### config.mk
export PLATFORM = asap7
export DESIGN_NAME = retire_trace_capture_ctrl
export DESIGN_NICKNAME = d
export VERILOG_FILES = /design/src/rtl/retire_trace_capture_ctrl.sv
export SDC_FILE = /design/constraint.sdc
export NUM_CORES = 2
export LEC_CHECK = 0
export BUFFER_PORTS_ARGS = -buffer_cell BUFx2_ASAP7_75t_R
export CELL_PAD_IN_SITES_DETAIL_PLACEMENT = 0
export CELL_PAD_IN_SITES_GLOBAL_PLACEMENT = 1
export CORE_MARGIN = 1
export CORE_UTILIZATION = 29
export CORNER = WC
export CTS_BUF_LIST = BUFx8_ASAP7_75t_R BUFx16f_ASAP7_75t_R
export DETAILED_ROUTE_END_ITERATION = 10
export MAX_ROUTING_LAYER = M5
export PLACE_DENSITY_LB_ADDON = 0.1
export SLEW_MARGIN = 25
export SYNTH_ARGS = -nofsm -noshare
export SYNTH_HDL_FRONTEND = slang
export SYNTH_SLANG_ARGS = --single-unit
### constraint.sdc
# times in ps, capacitances in fF
create_clock -name clock -period 970 [get_ports clock]
set_input_delay 97 -clock clock [delete_from_list [all_inputs] [get_ports clock]]
set_output_delay 97 -clock clock [all_outputs]
set_load 2 [all_outputs]
### src/rtl/retire_trace_capture_ctrl.sv
// retire_trace_capture_ctrl
//   Captures per-instruction retire records from the core trace port.
//   An arm/trigger/stop FSM decides which records are kept. Kept records go
//   into a DEPTH-entry FIFO that drains to one valid/ready trace sink.
//   The core is never backpressured. Records that arrive while the FIFO is
//   full are dropped and counted in a saturating counter.
// Ports
//   clock, reset          : clock; asynchronous active-low reset
//   cfg_*                 : enable level, clear pulse, stop-on-exception, pc trigger window
//   in_*                  : retire record from the core (valid has no ready)
//   out_*                 : FIFO head record and its valid/ready handshake
//   state                 : 0 IDLE, 1 ARMED, 2 CAPTURE, 3 DRAIN
//   count                 : FIFO occupancy, 0..DEPTH
//   drop_cnt              : number of records lost to a full FIFO; saturates at all-ones
module retire_trace_capture_ctrl #(
    parameter int unsigned XLEN  = 32,
    parameter int unsigned DEPTH = 16,
    parameter int unsigned CNT_W = 16
) (
    input  logic                     clock,
    input  logic                     reset,
    input  logic                     cfg_en,
    input  logic                     cfg_clear,
    input  logic                     cfg_stop_on_excpt,
    input  logic [XLEN-1:0]          cfg_pc_lo,
    input  logic [XLEN-1:0]          cfg_pc_hi,
    input  logic                     in_valid,
    input  logic [XLEN-1:0]          in_pc,
    input  logic [XLEN-1:0]          in_inst,
    input  logic [4:0]               in_wrdst,
    input  logic [XLEN-1:0]          in_wrdata,
    input  logic                     in_wrenx,
    input  logic                     in_excpt,
    output logic                     out_valid,
    input  logic                     out_ready,
    output logic [XLEN-1:0]          out_pc,
    output logic [XLEN-1:0]          out_inst,
    output logic [4:0]               out_wrdst,
    output logic [XLEN-1:0]          out_wrdata,
    output logic                     out_wrenx,
    output logic                     out_excpt,
    output logic [1:0]               state,
    output logic [$clog2(DEPTH):0]   count,
    output logic [CNT_W-1:0]         drop_cnt
);

    localparam int unsigned PtrW   = $clog2(DEPTH);
    localparam int unsigned CountW = PtrW + 1;
    localparam int unsigned RecW   = 3 * XLEN + 5 + 2;

    typedef enum logic [1:0] {
        StIdle    = 2'd0,
        StArmed   = 2'd1,
        StCapture = 2'd2,
        StDrain   = 2'd3
    } state_e;

    state_e            state_q;
    logic [PtrW-1:0]   wr_ptr_q;
    logic [PtrW-1:0]   rd_ptr_q;
    logic [CountW-1:0] count_q;
    logic [CNT_W-1:0]  drop_cnt_q;

    logic [RecW-1:0]   rec_mem [DEPTH];
    logic [RecW-1:0]   head_rec;

    logic in_window;
    logic trig_hit;
    logic full;
    logic push_req;
    logic push;
    logic pop;
    logic drop;
    logic stop_excpt;

    always_comb begin
        in_window  = (in_pc >= cfg_pc_lo) && (in_pc <= cfg_pc_hi);
        trig_hit   = in_valid && in_window;
        full       = (count_q == CountW'(DEPTH));
        // A clear cycle performs no push, pop or drop.
        push_req   = !cfg_clear && in_valid &&
                     ((state_q == StArmed && in_window) || state_q == StCapture);
        pop        = !cfg_clear && out_valid && out_ready;
        // A pop in the same cycle frees the slot that the push uses.
        push       = push_req && (!full || pop);
        drop       = push_req && full && !pop;
        stop_excpt = in_valid && in_excpt && cfg_stop_on_excpt;
    end

    // Control: FSM, FIFO pointers/occupancy and drop counter.
    always_ff @(posedge clock or negedge reset) begin
        if (!reset) begin
            state_q    <= StIdle;
            wr_ptr_q   <= '0;
            rd_ptr_q   <= '0;
            count_q    <= '0;
            drop_cnt_q <= '0;
        end else if (cfg_clear) begin
            state_q    <= StIdle;
            wr_ptr_q   <= '0;
            rd_ptr_q   <= '0;
            count_q    <= '0;
            drop_cnt_q <= '0;
        end else begin
            if (push) wr_ptr_q <= wr_ptr_q + PtrW'(1);
            if (pop)  rd_ptr_q <= rd_ptr_q + PtrW'(1);
            if (push && !pop)      count_q <= count_q + CountW'(1);
            else if (!push && pop) count_q <= count_q - CountW'(1);
            if (drop && (drop_cnt_q != '1)) drop_cnt_q <= drop_cnt_q + CNT_W'(1);

            unique case (state_q)
                StIdle: begin
                    if (cfg_en) state_q <= StArmed;
                end
                StArmed: begin
                    if (trig_hit)     state_q <= StCapture;
                    else if (!cfg_en) state_q <= StIdle;
                end
                StCapture: begin
                    if (!cfg_en || stop_excpt) state_q <= StDrain;
                end
                StDrain: begin
                    // No pushes here, so the FIFO empties when the last entry pops.
                    if (count_q == '0 || (count_q == CountW'(1) && pop)) state_q <= StIdle;
                end
                default: state_q <= StIdle;
            endcase
        end
    end

    // Record storage carries no reset; only entries below count are ever visible.
    always_ff @(posedge clock) begin
        if (push) begin
            rec_mem[wr_ptr_q] <= {in_pc, in_inst, in_wrdst, in_wrdata, in_wrenx, in_excpt};
        end
    end

    always_comb begin
        out_valid = (count_q != '0);
        head_rec  = out_valid ? rec_mem[rd_ptr_q] : '0;
        {out_pc, out_inst, out_wrdst, out_wrdata, out_wrenx, out_excpt} = head_rec;
    end

    assign state    = state_q;
    assign count    = count_q;
    assign drop_cnt = drop_cnt_q;

endmodule
Word level (Yosys, flattened, before mapping)
Memory sizes are Yosys's and may differ from the RTL's.
Cells that the tools add are included.

cells by class
  $add $sub $neg = 5
  reductions and logical operators = 33
  $lt $le $gt $ge = 2
  equality and inequality tests = 10
  mux-type cells = 19

operator list
  kind                                               number
  two-way mux 103 bit                                1
  >= comparator 32 bit                               1
  less-or-equal comparator 32 bit                    1
  two-way mux 16 bit                                 2
  adder 16 x 1 -> 16 bit (second input constant)     1
  logical AND 1 bit                                  16
  two-way mux 4 bit                                  4
  inequality test 16 bit (second input constant)     1
  two-way mux 5 bit                                  3
  two-way mux 2 bit                                  6
  adder 4 x 1 -> 4 bit (second input constant)       2
  one-hot mux 2 bit (4 select lines)                 1
  inequality test 3 bit (second input constant)      2
  nonzero test 2 bit                                 3
  adder 5 x 1 -> 5 bit (second input constant)       1
  == test 5 x 1 -> 1 bit (second input constant)     1
  == test 5 bit (second input constant)              1
  logical NOT 1 bit                                  5
  logical NOT 5 bit                                  1
  nonzero test 5 bit                                 1
  subtractor 5 x 1 -> 5 bit (second input constant)  1
  == test 2 bit (second input constant)              2
  logical OR 1 bit                                   4
  inequality test 4 bit (second input constant)      1
  other kinds (6)                                    7

word-level totals
  flip-flop bits (word level) = 31
  output and inout bits = 127
  memories kept = 1
  RAM bits = 1648

memories
  memory   words  width  rd ports  clocked after memory_dff  write ports  RTL line  text
  rec_mem  16     103    1         0                         1            64        logic [RecW-1:0] rec_mem [DEPTH];

Depth between registers and ports, before layout
  depth after elaboration = 11
  mapped depth = 15
  depth with buffers taken out = 10

Worst setup path after synthesis
No wires, ideal clock.

  path type = register to register
  start = register drop_cnt_q[2] (netlist: drop_cnt[2])
  end = register drop_cnt_q[10] (netlist: drop_cnt[10])
  period minus slack after synthesis = 711.2 ps
  cell stages (with the launch flop) = 12
  arrival = 678.0 ps
  library setup time = 33.3 ps
  slack = 258.8 ps
  path through = DFFASRHQNx1 -> OR5x1 -> OR3x1 -> OR3x1 -> OR2x2 -> OR3x1 -> OR3x1 -> AND4x1 -> OAI21x1 -> BUFx2 -> OA211x2 -> BUFx2

between the ends
  longest elaborated chain between the ends = 3

RTL lines
  element                                                                  RTL line  text
  start: declaration                                                       62        logic [CNT_W-1:0] drop_cnt_q;
  start signal: assignment                                                 109       if (drop && (drop_cnt_q != '1)) drop_cnt_q <= drop_cnt_q + CNT_W'(1);
  adder 16 x 1 -> 16 bit / inequality test 16 bit (equally long branches)  109
  two-way mux 16 bit / logical AND 1 bit (equally long branches)           109
  two-way mux 16 bit / nonzero test 2 bit (equally long branches)          --

Several ways; a longest one is shown, not always the timed one. The select of a mux whose other input is x is not followed.
A chain may end at the register's enable or synchronous reset.

Worst setup path in the final report
  start = register rd_ptr_q[0]
  end = output out_wrdata[18]

between the ends
  longest elaborated chain between the ends = 2

RTL lines
  element                   RTL line  text
  start: declaration        60        logic [PtrW-1:0] rd_ptr_q;
  start signal: assignment  106       if (pop) rd_ptr_q <= rd_ptr_q + PtrW'(1);
  memory (16 x 103 bit)     --
  two-way mux 103 bit       140       head_rec = out_valid ? rec_mem[rd_ptr_q] : '0;
  end: declaration          39        output logic [XLEN-1:0] out_wrdata,

Every way passes these cells.

==> flow_summary.toml <==
[grt]
groute.layer.m2.usage_pct = 25.8
grt_usage_pct = 13.1
m4_usage_pct = 1.51
busiest_layer = "M2"
m3_usage_pct = 20.4
overflow = 0
grt_pass1_vias = 76300
grt_pass1_wl_mm = 53.4
grt_max_degree = 82

[power]
p_total_w = 0.00462
p_per_area_nw_per_um2 = 3620
p_leak_nw = 17300
peakVddDrop_mv = 1.95

[floorplan]
dieArea_sq_um = 4440
core_area_sq_um = 4170
rows = 239
die_w_um = 66.6
chipHeight_um = 66.6
initial_core_util_pct = 29.1
ios = 301

[clock_tree]
cts.sinks = 1679
h-tree-depth = 3
cts_tree = "built"
clkTransAtPathRegs_ps = 22
clock_latency_ps = 164
clockBufferDepth = 4
cts.root.buffer_cell = "BUFx16f"
cts_buffers = 115
cts_resized = 0

[timing]
hold_viol = 0
setup_viol = 0
holdWs_ps = 32.1
min_period_ps = 908
worst_pin_slew_ps = 243
min_period_over_period_pct = 93.6
relSlewSlack_pct = 24.2
fmax_mhz = 1100
slew_violations = 0
skew_ps = 17.3
rsz0062_at_grt = "no"
timing.setup.tns_ps = 0

[placed_design]
io_buffers = 300
place_congestion = 0.585
hpwl_mm = 23.4

[min_path]
min_path_type = "input port to register"

[drt]
wl_per_cell_um = 3.73
antenna_left = 0
drtIter0Drc = 1471
vias = 87900
wl_mm = 38.6
drc_errors = 0
firstDrtPassIters = 4
vias_per_cell = 8.49

[synth]
ys.flop_type = "DFFHQNx1"
async_flop_share_pct = 1.85
synth_compound_area_share_pct = 30.7
synth.cell_area_sq_um = 1210
synth_xor_area_share_pct = 0.679
synthCells = 9562
synth_comb_area_leader = "compound AO/OA/AOI/OAI gates"
synthAdderAreaFrac_pct = 0.0975
synth_simple_gate_area_share_pct = 18.6
syn_area_per_cell_sq_um = 0.127
yosys_warnings = 1
ys_seq_elements = 1679
ys_types = 48
seq_area_frac_synth_pct = 40.7

[critical_path]
crit_path_cell_trace = "BUFx6f -> BUFx6f -> BUFx6f -> BUFx5 -> AND2x2 -> AO21x1 -> OR2x2 -> OA211x2 -> OR3x1 -> INVx1 -> OA21x2 -> BUFx2"
arrival_ps = 811
cp_top_family = "buffers and inverters"
cp_max_fo = 50
crit_path_max_incr_delay_ps = 98
worstSetupPathType = "register to output port"
path_buf_inv = 6
path_common_cell = "BUFx6f"
cp-start-kind = "register"
critPathRequiredTime_ps = 873
cpMaxStageDelayCell = "DFFASRHQNx1"
end_kind = "output port"

[final_layout]
layout_common_cells = "DFFHQNx1, NAND2x1, OA21x2"
final_common_cell = "DFFHQNx1"
diodes = 0
drive_gt1_share_pct = 37.3
area_growth_pct = 5.35
final_nets = 9717

[run]
max-cap-violations = 0

[status]
status = "finished clean"
[final cells by class]
class | instances | area [sq um]
multi-input combinational | 6152 | 606
tie | 31 | 1.36
inverter | 773 | 34.0
tap | 719 | 21.0
clock inverter | 64 | 5.12
clock buffer | 145 | 43.0
sequential | 1679 | 492
fill | 19100 | 2890
timing repair buffer | 791 | 73.4
[worst reg2reg max path: cells and delay by family, from the launching register on]
family	cells	stage delay (ps)
simple gates	6	298
compound gates	3	234
buf+inv	3	150
flops	1	122
[cell families (layout without fill, tap and decap cells)]
logic type	Yosys count	in the layout
flip-flops	1679	1679
adder cells (fa/ha/maj)	9	9
AO/OA/AOI/OAI	3538	3538
other	1	31
XOR/XNOR	51	51
buffers and inverters	1730	1773
AND/OR/NAND/NOR	2554	2554
[per-stage QoR]
step / worst slack [ps] / instance area (sq um) / utilization (%) / cells
floorplan: 259 / 1210 / - / 9592
global placement: 36.5 / 1210 / 29.1 / 10000
detailed placement: 33.1 / 1210 / 29.1 / 10000
CTS: 28.4 / 1270 / 30.5 / 10300
global route: 12.3 / 1280 / 30.6 / 10400
finish: 62.1 / 1280 / 30.6 / 10400
[repair_timing]
item | CTS | global route
hold buffers | 113 | 0
setup endpoints to repair | 13 | 0
setup buffers | 3 | 0
hold endpoints to repair | 1028 | 0
[path summary, 6_finish.rpt]
path	start	to	slack, ps	cells after the start
worst max-delay path	rd_ptr_q[0]	out_wrdata[18]	62	12
worst min-delay path	in_wrdata[5]	rec_mem[9][7]	32	3
worst max register to register	count[1]	rec_mem[0][92]	138	12
min in group asynchronous	reset	drop_cnt[5]	49	6
max in group asynchronous	reset	wr_ptr_q[0]	841	5
worst min register to register	rec_mem[15][84]	rec_mem[15][84]	75	1
[flip-flops by register name, indices dropped and copies added, names as in the netlist]
name / flops
state: 2
wr_ptr_q: 4
drop_cnt: 16
rec_mem: 1648
rd_ptr_q: 4
count: 5
[Yosys cell counts (52+ instances only)]
master,n,area (sq um)
AND2x2,317,27.7
AND3x1,257,22.5
AO21x1,750,65.6
AO21x2,205,20.9
AOI21x1,481,56.1
BUFx2,766,55.8
BUFx3,60,5.25
BUFx4f,52,6.07
BUFx6f,53,7.73
DFFHQNx1,1648,481
INVx1,770,33.7
NAND2x1,1380,121
OA211x2,656,76.5
OA21x2,1259,128
OAI21x1,149,17.4
OR2x2,76,6.65
OR3x1,470,41.1
[routing by layer]
| metal | wire length, um | part of all wire [%] |
|---|---|---|
| M7 | 0 | 0 |
| M2 | 17700 | 46 |
| M5 | 455 | 1.2 |
| M3 | 18500 | 48 |
| M4 | 2040 | 5.3 |
| M6 | 0 | 0 |
[report_power, final]
part | total [W] | internal [W] | switching, W | leakage, nW
logic | 0.00143 | 0.000668 | 0.000747 | 11000
clock network | 0.00140 | 0.000752 | 0.000643 | 1000
registers | 0.00180 | 0.00173 | 0.0000620 | 5280
total | 0.00462 | 0.00315 | 0.00145 | 17300
(Power assumes the default switching activity.)
